$ cat config.mk
export PLATFORM = asap7
export DESIGN_NAME = regfile_wb_arbiter_flat
export DESIGN_NICKNAME = d
export VERILOG_FILES = /design/src/rtl/regfile_wb_arbiter_if.sv /design/src/rtl/regfile_wb_arbiter.sv /design/src/flat_wrapper.sv
export SDC_FILE = /design/constraint.sdc
export NUM_CORES = 1
export LEC_CHECK = 0
export ABC_AREA = 0
export BUFFER_PORTS_ARGS = -buffer_cell BUFx2_ASAP7_75t_R
export CORE_UTILIZATION = 35
export CORNER = BC
export CTS_BUF_LIST = BUFx16f_ASAP7_75t_R
export CTS_CLUSTER_SIZE = 12
export DETAILED_ROUTE_END_ITERATION = 6
export GPL_ROUTABILITY_DRIVEN = 1
export GPL_TIMING_DRIVEN = 1
export PLACE_DENSITY = 0.58
export SLEW_MARGIN = 20
export SYNTH_ARGS = -nofsm -noshare
export SYNTH_HDL_FRONTEND = slang
export SYNTH_SLANG_ARGS = --single-unit
$ cat constraint.sdc
# times in ps, capacitances in fF
create_clock -name clk -period 215 [get_ports clk]
set_input_delay 32.25 -clock clk [delete_from_list [all_inputs] [get_ports clk]]
set_output_delay 32.25 -clock clk [all_outputs]
set_load 2 [all_outputs]
$ cat src/rtl/regfile_wb_arbiter_if.sv
`default_nettype none
// ============================================================================
// Module      : regfile_wb_arbiter_if
// Description : Writeback sources, issue tracking and register-file write bus
// Revision    : 1.0 - initial release
// ============================================================================
interface regfile_wb_arbiter_if;
  logic        a_valid;
  logic [4:0]  a_addr;
  logic [31:0] a_data;
  logic        b_valid;
  logic        b_ready;
  logic [4:0]  b_addr;
  logic [31:0] b_data;
  logic        iss_valid;
  logic [4:0]  iss_addr;
  logic        rf_wr;
  logic [4:0]  rf_addr;
  logic [31:0] rf_data;
  logic [31:0] busy;
  logic        stall_wb;

  modport master (
    output a_valid, a_addr, a_data, b_valid, b_addr, b_data, iss_valid, iss_addr,
    input  b_ready, rf_wr, rf_addr, rf_data, busy, stall_wb
  );

  modport slave (
    input  a_valid, a_addr, a_data, b_valid, b_addr, b_data, iss_valid, iss_addr,
    output b_ready, rf_wr, rf_addr, rf_data, busy, stall_wb
  );
endinterface
`default_nettype wire

$ cat src/rtl/regfile_wb_arbiter.sv
`default_nettype none
// ============================================================================
// Module      : regfile_wb_arbiter
// Description : Shares one register-file write port between pipeline WB (A)
//               and a FIFO-buffered long-latency result stream (B).
// Revision    : 1.0 - initial release
// ============================================================================
module regfile_wb_arbiter #(
  parameter int DEPTH    = 2,
  parameter int MAX_WAIT = 4
) (
  input  wire logic               clk,
  input  wire logic               rst,
  regfile_wb_arbiter_if.slave     bus
);

  localparam int c_ptr_w  = $clog2(DEPTH);
  localparam int c_cnt_w  = $clog2(DEPTH + 1);
  localparam int c_wait_w = $clog2(MAX_WAIT + 1);
  localparam logic [c_cnt_w-1:0]  c_depth    = c_cnt_w'(DEPTH);
  localparam logic [c_wait_w-1:0] c_max_wait = c_wait_w'(MAX_WAIT);

  logic [4:0]          fifo_addr_q [DEPTH];
  logic [31:0]         fifo_data_q [DEPTH];
  logic [c_ptr_w-1:0]  rd_ptr_q, wr_ptr_q;
  logic [c_cnt_w-1:0]  count_q, count_d;
  logic [31:0]         busy_q, busy_d;
  logic [c_wait_w-1:0] wait_q, wait_d;
  logic                stall_q, stall_d;

  logic        w_empty, w_a_win, w_pop, w_push, w_b_commit, w_b_ready;
  logic [4:0]  w_head_addr;
  logic [31:0] w_head_data;

  assign w_head_addr = fifo_addr_q[rd_ptr_q];
  assign w_head_data = fifo_data_q[rd_ptr_q];

  always_comb begin
    w_empty     = (count_q == '0);
    w_a_win     = bus.a_valid && (bus.a_addr != 5'd0) && !rst;
    w_pop       = !w_a_win && !w_empty && !rst;
    // Heads addressed to x0 still pop, they just never reach the register file.
    w_b_commit  = w_pop && (w_head_addr != 5'd0);
    w_b_ready   = (count_q < c_depth) && !rst;
    w_push      = bus.b_valid && w_b_ready;

    bus.rf_wr   = 1'b0;
    bus.rf_addr = 5'd0;
    bus.rf_data = 32'd0;
    if (w_a_win) begin
      bus.rf_wr   = 1'b1;
      bus.rf_addr = bus.a_addr;
      bus.rf_data = bus.a_data;
    end else if (w_b_commit) begin
      bus.rf_wr   = 1'b1;
      bus.rf_addr = w_head_addr;
      bus.rf_data = w_head_data;
    end
    bus.b_ready  = w_b_ready;
    bus.busy     = busy_q;
    bus.stall_wb = stall_q;
  end

  always_comb begin
    count_d = count_q;
    case ({w_push, w_pop})
      2'b10:   count_d = count_q + 1'b1;
      2'b01:   count_d = count_q - 1'b1;
      default: count_d = count_q;
    endcase

    // Clear first so a same-cycle issue to the same register wins.
    busy_d = busy_q;
    if (w_b_commit) begin
      busy_d[w_head_addr] = 1'b0;
    end
    if (bus.iss_valid) begin
      busy_d[bus.iss_addr] = 1'b1;
    end
    busy_d[0] = 1'b0;

    wait_d = wait_q;
    if (w_empty || w_pop) begin
      wait_d = '0;
    end else if (wait_q < c_max_wait) begin
      wait_d = wait_q + 1'b1;
    end
    stall_d = (wait_d >= c_max_wait);
  end

  always_ff @(posedge clk) begin
    if (rst) begin
      rd_ptr_q <= '0;
      wr_ptr_q <= '0;
      count_q  <= '0;
      busy_q   <= '0;
      wait_q   <= '0;
      stall_q  <= 1'b0;
    end else begin
      if (w_push) begin
        fifo_addr_q[wr_ptr_q] <= bus.b_addr;
        fifo_data_q[wr_ptr_q] <= bus.b_data;
        wr_ptr_q              <= wr_ptr_q + 1'b1;
      end
      if (w_pop) begin
        rd_ptr_q <= rd_ptr_q + 1'b1;
      end
      count_q <= count_d;
      busy_q  <= busy_d;
      wait_q  <= wait_d;
      stall_q <= stall_d;
    end
  end

endmodule
`default_nettype wire

$ cat src/flat_wrapper.sv
// flat-port wrapper written by rule: the top's interface ports become plain ports
module regfile_wb_arbiter_flat 
#(
  parameter int DEPTH    = 2,
  parameter int MAX_WAIT = 4
)
  (clk, rst, bus_a_valid, bus_a_addr, bus_a_data, bus_b_valid, bus_b_addr, bus_b_data, bus_iss_valid, bus_iss_addr, bus_b_ready, bus_rf_wr, bus_rf_addr, bus_rf_data, bus_busy, bus_stall_wb);
  regfile_wb_arbiter_if bus_i ();
  input  wire logic clk;
  input  wire logic rst;
  input wire logic [$bits(bus_i.a_valid)-1:0] bus_a_valid;
  input wire logic [$bits(bus_i.a_addr)-1:0] bus_a_addr;
  input wire logic [$bits(bus_i.a_data)-1:0] bus_a_data;
  input wire logic [$bits(bus_i.b_valid)-1:0] bus_b_valid;
  input wire logic [$bits(bus_i.b_addr)-1:0] bus_b_addr;
  input wire logic [$bits(bus_i.b_data)-1:0] bus_b_data;
  input wire logic [$bits(bus_i.iss_valid)-1:0] bus_iss_valid;
  input wire logic [$bits(bus_i.iss_addr)-1:0] bus_iss_addr;
  output wire logic [$bits(bus_i.b_ready)-1:0] bus_b_ready;
  output wire logic [$bits(bus_i.rf_wr)-1:0] bus_rf_wr;
  output wire logic [$bits(bus_i.rf_addr)-1:0] bus_rf_addr;
  output wire logic [$bits(bus_i.rf_data)-1:0] bus_rf_data;
  output wire logic [$bits(bus_i.busy)-1:0] bus_busy;
  output wire logic [$bits(bus_i.stall_wb)-1:0] bus_stall_wb;
  assign bus_i.a_valid = bus_a_valid;
  assign bus_i.a_addr = bus_a_addr;
  assign bus_i.a_data = bus_a_data;
  assign bus_i.b_valid = bus_b_valid;
  assign bus_i.b_addr = bus_b_addr;
  assign bus_i.b_data = bus_b_data;
  assign bus_i.iss_valid = bus_iss_valid;
  assign bus_i.iss_addr = bus_iss_addr;
  assign bus_b_ready = bus_i.b_ready;
  assign bus_rf_wr = bus_i.rf_wr;
  assign bus_rf_addr = bus_i.rf_addr;
  assign bus_rf_data = bus_i.rf_data;
  assign bus_busy = bus_i.busy;
  assign bus_stall_wb = bus_i.stall_wb;
  regfile_wb_arbiter #(.DEPTH(DEPTH), .MAX_WAIT(MAX_WAIT)) u_core (.clk(clk), .rst(rst), .bus(bus_i));
endmodule
==> qor.csv, run 1 <==
stage,metric,value,unit
worst_setup_path,Crit path required time,183,ps
clocking,depth of the CTS H-tree,4,
clocking,Num CTS Buffers,17,
sta,maximum operating frequency,3870,MHz
floorplanning,Die Ht,17.2,um
yosys,Syn Area/Cell,0.126,um2
worst_setup_path,worst stage delay on the critical path,44,ps
sta,number of endpoints with negative hold slack in the final report,0,
global_route,maximum number of pins on one net before global-route repair,37,
sta,count of endpoints failing setup in the final report,38,
floorplanning,Die Footprint,297,um2
worst_setup_path,category of the worst setup path capture point,output port,
detailed_routing,number of design-rule violations left by the first detailed-router iteration,162,
floorplanning,Core Region,229,um2
yosys,"Seq/Total Area, Yosys",40.6,%
pwr,total design power,2.99,mW
worst_setup_path,FF-to-FF setup slack,4,ps
sta,setup repair after global routing missed its margin,yes,
yosys,"Cell Area, Synth",81.1,um2
floorplanning,floorplan row count,56,
pwr,PD cells,28300,mW/mm2
global_route,vias in the first global route,6374,
yosys,Synthesis Warnings,1,
hold_path,path class of the lowest-slack min-delay path,input pin to flop,
final_layout,Inserted Diodes,0,
final_layout,final design area excluding fillers,106,um2
worst_setup_path,type of the worst setup path,flop to output port,
clocking,clock root cell,BUFx16f_ASAP7_75t_R,
pwr,Peak VDD IR,0.0105,V
run_status,failing checks,negative setup slack,
detailed_routing,Detailed Route WL,2.02,mm
worst_setup_path,sort of element at the start of the critical path,flop,
clocking,number of clock sinks,113,
yosys,ys flop type,DFFHQNx1_ASAP7_75t_R,
detailed_routing,ANT nets after route,0,
final_layout,fin cells,960,
sta,Slew @ Worst Pin,101,ps
final_layout,number of nets in the layout,921,
sta,count of final max-slew check failures,0,
yosys,proportion of netlist area held by the largest area contributor,40.6,%
detailed_routing,detailed-route DRC error count,0,
detailed_routing,total vias in the final route,6604,
place,HPWL after DPL,1.54,mm
yosys,synth unique cells,30,
final_layout,utilization of the core after routing,46.1,%
clocking,clk buf depth,2,
worst_setup_path,slowest cell on the critical path,DFFHQNx1_ASAP7_75t_R,
detailed_routing,WL/cell,2.11,um
worst_setup_path,worst r2r dst,u_core.bus.busy[6]$_SDFF_PP0_,
pwr,reported leakage power,68.0,nW
global_route,global-route wire length before repair,3.17,mm
run_status,outcome,"finished, violations left",
detailed_routing,total M3 wirelength after detailed routing,903,um
sta,hold_ws,1.47,ps
worst_setup_path,worst path buffer plus inverter count,2,
place,total instance count after detailed placement,904,
worst_setup_path,worst setup path endpoint,bus_rf_data[16],
worst_setup_path,Stages on worst setup path,6,
sta,clock period minus final worst setup slack,258,ps
detailed_routing,Detailed Routing Iterations Pass 1,4,
sta,Sum Neg Setup Slack,-1366,ps
clocking,post-CTS clock slew at the launch and capture registers of the worst setup and hold paths,9,ps
yosys,share of flip-flops with an asynchronous set or reset after synthesis,0,%
detailed_routing,highest metal layer used by the detailed router,M5,
worst_setup_path,data arrival time of the critical path,226,ps
yosys,gate count of the mapped netlist,644,
clocking,Clock Latency Late Sink,46,ps
place,gpl congestion,0.568,
final_layout,layout cell share with drive strength beyond 1,34.4,%
global_route,All-Layer GR Usage,8.28,%
detailed_routing,total routed wire length on the M2 layer,815,um
detailed_routing,M4 wire len,225,um
sta,final setup slack of the worst path,-43.3,ps
place,PortBufs,154,
yosys,library cell occupying the most area in the post-synthesis netlist,DFFHQNx1_ASAP7_75t_R,
worst_setup_path,Top delay family on crit path,compound AO/OA/AOI/OAI gates,
yosys,most used standard cells in the synthesized netlist,"DFFHQNx1_ASAP7_75t_R (113), AO21x1_ASAP7_75t_R (98), NAND2x1_ASAP7_75t_R (90)",
yosys,syn nets,728,
worst_setup_path,CP cell instances,AND4x1 -> AO31x2 -> AOI211x1 -> BUFx6f -> AO32x1 -> BUFx3,
yosys,Synth Register Bits,113,
place,Setup Slack @ Placement,4.56,ps
floorplanning,number of top-level design ports,156,
run,maximum capacitance violations,0,
final_layout,Layout Area Growth over Synthesis,30.3,%
sta,Rel. slew slack,68.3,%
place,placed inst area,95.6,um2
yosys,biggest area contributors in the synthesized netlist,"DFFHQNx1_ASAP7_75t_R (41%), AO21x1_ASAP7_75t_R (11%), NAND2x1_ASAP7_75t_R (9.7%)",
worst_setup_path,worst r2r path cells,10,
worst_setup_path,largest fanout on the critical path,23,
sta,final critical-path share of the clock period,120,%
global_route,overall overflow remaining after global route,0,
sta,clock tree skew after final layout,3.68,ps
floorplanning,die extent in x,17.2,um
floorplanning,starting utilization of the core area,35.4,%
final_layout,filler cell count in the final layout,1164,
yosys,most frequently used cell type in the post-synthesis netlist,DFFHQNx1_ASAP7_75t_R,
clocking,clock tree from TritonCTS,built,
detailed_routing,average vias per placed instance,6.88,
==> worst min-delay path by stage <==
stage,slack [ps],depth (start not counted),end,from
final,1,2,u_core.fifo_data_q[0][25]$_DFFE_PP_,bus_b_data[25]
after global routing,0.4,2,u_core.fifo_addr_q[1][1]$_DFFE_PP_,bus_b_addr[1]
after CTS,0.02,2,u_core.fifo_data_q[0][28]$_DFFE_PP_,bus_b_data[28]
after detailed placement,40,1,u_core.bus.busy[22]$_SDFF_PP0_,u_core.bus.busy[22]$_SDFF_PP0_
after global placement,41,1,u_core.bus.busy[22]$_SDFF_PP0_,u_core.bus.busy[22]$_SDFF_PP0_
after floorplan,36,1,u_core.fifo_addr_q[1][0]$_DFFE_PP_,bus_b_addr[0]
==> metal layers <==
| layer | vias to the layer above | track usage [%] |
|---|---|---|
| M6 | 0 | 0 |
| M7 | - | 0 |
| M4 | 83 | 3.71 |
| M5 | 0 | 2.65 |
| M2 | 3469 | 19.1 |
| M1 | 2599 | - |
| M3 | 453 | 15.3 |
==> power by group <==
part | leakage, nW | switching, mW | internal (mW)
Combinational | 44.0 | 0.306 | 0.362
Sequential | 17.8 | 0.123 | 1.04
Clock | 6.21 | 0.387 | 0.777
Total | 68.0 | 0.816 | 2.18
==> registers in the layout (all words and copies together) (netlist names), named ones only <==
name,cells
u_core.wr_ptr_q,1
u_core.rd_ptr_q,1
u_core.fifo_data_q,64
u_core.fifo_addr_q,10
u_core.bus.stall_wb,1
u_core.wait_q,2
u_core.count_q,2
u_core.bus.busy,31
==> logic make-up after synthesis <==
| family | synth area share, % |
|---|---|
| AOI/OAI and AO/OA | 25.4 |
| xor gates and xnor gates | 0.395 |
| buffers and inverters | 6.79 |
| DFF | 40.6 |
| other | 0.0539 |
| and+or+nand+nor | 26.7 |
==> cell usage in the layout, fill, tap and decap left out, types with 5 or more instances in the layout <==
master	Yosys	final
AND4x1_ASAP7_75t_R	9	8
NOR2x1_ASAP7_75t_R	70	68
OR3x1_ASAP7_75t_R	15	15
AO32x1_ASAP7_75t_R	38	38
OR4x1_ASAP7_75t_R	6	6
BUFx2_ASAP7_75t_R	35	131
INVx1_ASAP7_75t_R	49	54
AO21x1_ASAP7_75t_R	98	98
INVx2_ASAP7_75t_R	1	5
AOI21x1_ASAP7_75t_R	25	25
NAND2x1_ASAP7_75t_R	90	90
AOI211x1_ASAP7_75t_R	8	8
OA21x2_ASAP7_75t_R	8	8
AND3x1_ASAP7_75t_R	19	17
BUFx3_ASAP7_75t_R	2	71
OAI21x1_ASAP7_75t_R	6	6
BUFx16f_ASAP7_75t_R	0	18
AND2x2_ASAP7_75t_R	20	17
BUFx6f_ASAP7_75t_R	4	10
OR2x2_ASAP7_75t_R	10	10
DFFHQNx1_ASAP7_75t_R	113	113
==> repair_timing <==
action                                 4_1_cts  5_1_grt
pin swaps                                    6        1
gates resized for setup                     56        7
setup buffers                               10        2
hold buffers                                15        0
setup endpoints to repair                   38       49
endpoints found under the hold margin       30        0
==> cell type report <==
class                   count  area, um2  area share (%)
clock buffers              18       5.77            5.46
tie cells                   1     0.0437          0.0414
flip-flops and latches    113       33.0            31.2
inverters                  50       2.23            2.11
repair buffers            215       17.7            16.8
well taps                 112       3.27            3.09
clock inverters            12      0.656           0.621
multi-input cells         439       43.0            40.7
(Power assumes the default switching activity.)
==> run 2, diff against run 1 <==
--- a/config.mk
+++ b/config.mk
@@ -7,14 +7,15 @@
 export LEC_CHECK = 0
 export ABC_AREA = 0
 export BUFFER_PORTS_ARGS = -buffer_cell BUFx2_ASAP7_75t_R
-export CORE_UTILIZATION = 35
+export CORE_UTILIZATION = 55
 export CORNER = BC
 export CTS_BUF_LIST = BUFx16f_ASAP7_75t_R
 export CTS_CLUSTER_SIZE = 12
 export DETAILED_ROUTE_END_ITERATION = 6
 export GPL_ROUTABILITY_DRIVEN = 1
 export GPL_TIMING_DRIVEN = 1
-export PLACE_DENSITY = 0.58
+export PLACE_DENSITY = 0.82
+export REMOVE_ABC_BUFFERS = 1
 export SLEW_MARGIN = 20
 export SYNTH_ARGS = -nofsm -noshare
 export SYNTH_HDL_FRONTEND = slang
==> run 2 against run 1 <==
Net effect: the flow still finishes with violations (negative setup slack); setup slack got worse by 7.5 ps; global-route usage increased by 3.2 points; maximum frequency decreased by 2.8%; register-to-register slack got worse by 3 ps; via count increased by 1.2%; routed wire length decreased by 6.8%; largest cell class unchanged.
==> qor.csv, run 2 (synthesis gave the netlist of run 1 again) <==
stage,metric,value,unit,change
place,HPWL after DPL,1.34,mm,-13%
floorplanning,Core Region,144,um2,-37%
final_layout,layout cell share with drive strength beyond 1,34.4,%,-0.074 points
final_layout,Inserted Diodes,0,,unchanged
sta,clock tree skew after final layout,3.58,ps,-0.0974 ps
worst_setup_path,worst path buffer plus inverter count,4,,+2
final_layout,largest reg by FF count,u_core.fifo_data_q,,
final_layout,filler cell count in the final layout,702,,-40%
clocking,post-CTS clock slew at the launch and capture registers of the worst setup and hold paths,9,ps,about the same
final_layout,utilization of the core after routing,73.1,%,+27 points
clocking,clock tree from TritonCTS,built,,
detailed_routing,ANT nets after route,0,,unchanged
worst_setup_path,worst r2r dst,u_core.bus.busy[17]$_SDFF_PP0_,,
worst_setup_path,category of the worst setup path capture point,output port,,
sta,count of endpoints failing setup in the final report,37,,-2.6%
pwr,reported leakage power,68.7,nW,+1.0%
worst_setup_path,FF-to-FF setup slack,0.8,ps,-3 ps
detailed_routing,Detailed Routing Iterations Pass 1,4,,unchanged
worst_setup_path,worst r2r path cells,10,,unchanged
pwr,total design power,3.05,mW,+2.0%
worst_setup_path,Crit path required time,183,ps,about the same
floorplanning,floorplan row count,44,,-21%
sta,clock period minus final worst setup slack,266,ps,+7.48 ps
worst_setup_path,sort of element at the start of the critical path,flop,,
sta,Sum Neg Setup Slack,-1616,ps,-250 ps
final_layout,number of nets in the layout,916,,-0.54%
detailed_routing,Detailed Route WL,1.89,mm,-6.8%
place,placed inst area,95.0,um2,-0.67%
final_layout,max reg flops,64,,unchanged
floorplanning,die extent in x,14.1,um,-18%
floorplanning,Die Footprint,200,um2,-33%
floorplanning,number of top-level design ports,156,,unchanged
final_layout,Layout Area Growth over Synthesis,29.5,%,
clocking,depth of the CTS H-tree,4,,unchanged
floorplanning,Die Ht,14.1,um,-18%
sta,count of final max-slew check failures,0,,unchanged
clocking,Clock Latency Late Sink,45,ps,about the same
pwr,Peak VDD IR,0.00932,V,-11%
detailed_routing,number of design-rule violations left by the first detailed-router iteration,192,,+19%
global_route,All-Layer GR Usage,11.5,%,+3.2 points
final_layout,fin cells,932,,-2.9%
hold_path,Hold Crit Start,bus_b_data[22],,
hold_path,path class of the lowest-slack min-delay path,input pin to flop,,
place,total instance count after detailed placement,878,,-2.9%
hold_path,"Endpoint, Worst Hold",u_core.fifo_data_q[0][22]$_DFFE_PP_,,
detailed_routing,detailed-route DRC error count,0,,unchanged
sta,maximum operating frequency,3760,MHz,-2.8%
place,gpl congestion,0.565,,-0.49%
final_layout,most frequent cells in the layout,"BUFx2_ASAP7_75t_R (136), DFFHQNx1_ASAP7_75t_R (113), AO21x1_ASAP7_75t_R (98)",,
sta,hold_ws,2.03,ps,+0.553 ps
floorplanning,starting utilization of the core area,56.4,%,+21 points
pwr,PD cells,29100,mW/mm2,+2.6%
worst_setup_path,CP cell instances,BUFx3 -> INVx3 -> BUFx6f -> NAND2x1 -> AO32x1 -> BUFx3,,
run,maximum capacitance violations,0,,unchanged
worst_setup_path,largest fanout on the critical path,35,,+52%
place,PortBufs,154,,unchanged
worst_setup_path,type of the worst setup path,flop to output port,,
worst_setup_path,slowest cell on the critical path,DFFHQNx1_ASAP7_75t_R,,
sta,final critical-path share of the clock period,124,%,+3.5 points
clocking,Num CTS Buffers,17,,unchanged
worst_setup_path,data arrival time of the critical path,234,ps,+7 ps
detailed_routing,average vias per placed instance,7.17,,+4.3%
hold_path,Worst Hold Depth,2,,unchanged
sta,setup repair after global routing missed its margin,yes,,
place,Setup Slack @ Placement,1.74,ps,-2.82 ps
worst_setup_path,cell type with the highest occurrence count on the critical path,BUFx3_ASAP7_75t_R,,
sta,Rel. slew slack,62.3,%,-6.0 points
sta,final setup slack of the worst path,-50.8,ps,-7.48 ps
sta,number of endpoints with negative hold slack in the final report,0,,unchanged
detailed_routing,WL/cell,2.02,um,-4.0%
detailed_routing,total vias in the final route,6684,,+1.2%
run_status,failing checks,negative setup slack,,
global_route,vias in the first global route,6438,,+1.0%
final_layout,final design area excluding fillers,105,um2,-0.58%
clocking,number of clock sinks,113,,unchanged
worst_setup_path,worst stage delay on the critical path,44,ps,about the same
worst_setup_path,Top delay family on crit path,buffers and inverters,,
clocking,clock root cell,BUFx16f_ASAP7_75t_R,,
global_route,global-route wire length before repair,2.95,mm,-7.0%
run_status,outcome,"finished, violations left",,
sta,Slew @ Worst Pin,121,ps,+19.2 ps
clocking,clk buf depth,2,,unchanged
global_route,maximum number of pins on one net before global-route repair,39,,+5.4%
global_route,overall overflow remaining after global route,0,,unchanged
final_layout,"leading cell type in the layout, fill and taps excluded",BUFx2_ASAP7_75t_R,,
run 2: what timing repair did:
| action | 4_1_cts | 5_1_grt |
|---|---|---|
| pin swaps | 5 | 7 |
| setup buffers | 4 | 7 |
| hold endpoints to repair | 14 | 1 |
| resized for setup | 29 | 20 |
| gates cloned | 3 | 0 |
| endpoints found under the setup margin | 38 | 39 |
| hold buffers | 9 | 1 |
run 2: per-layer routing:
layer,vias to the layer above,global-route usage [%],wire (um)
M1,2590,-,-
M2,3498,24.8,665
M3,516,22.6,895
M4,80,4.79,244
M5,0,4.08,79
M6,0,0,0
M7,-,0,0
run 2: final cells by class:
type	instances	area, um2	area share, %
Clock buffer	19	6.09	5.80
Clock inverter	12	0.758	0.722
Inverter	50	2.22	2.11
Multi-Input combinational cell	439	43.1	41.1
Sequential cell	113	33.0	31.4
Tap cell	88	2.57	2.44
Tie cell	1	0.0437	0.0416
Timing Repair Buffer	210	17.3	16.4
run 2: worst max-delay path by stage:
stage	start	endpoint	depth (start not counted)
floorplan	flop	bus_rf_data[0]	4
global placement	flop	bus_rf_data[22]	7
detailed placement	flop	bus_rf_data[24]	7
CTS	flop	bus_rf_data[9]	8
global route	flop	bus_rf_data[24]	8
finish	flop	bus_rf_data[7]	6
run 2: power breakdown:
part	internal [mW]	total, mW	leakage [nW]	switching, mW
registers	1.04	1.17	17.8	0.126
logic	0.357	0.663	44.2	0.307
clock network	0.822	1.23	6.65	0.403
total	2.22	3.05	68.7	0.836
run 2: worst register-to-register path, delay by kind of cell (launching register included):
family | cells | stage delay [ps]
DFF | 1 | 43
AOI/OAI and AO/OA | 2 | 24
buffers and inverters | 5 | 81
and+or+nand+nor | 3 | 61
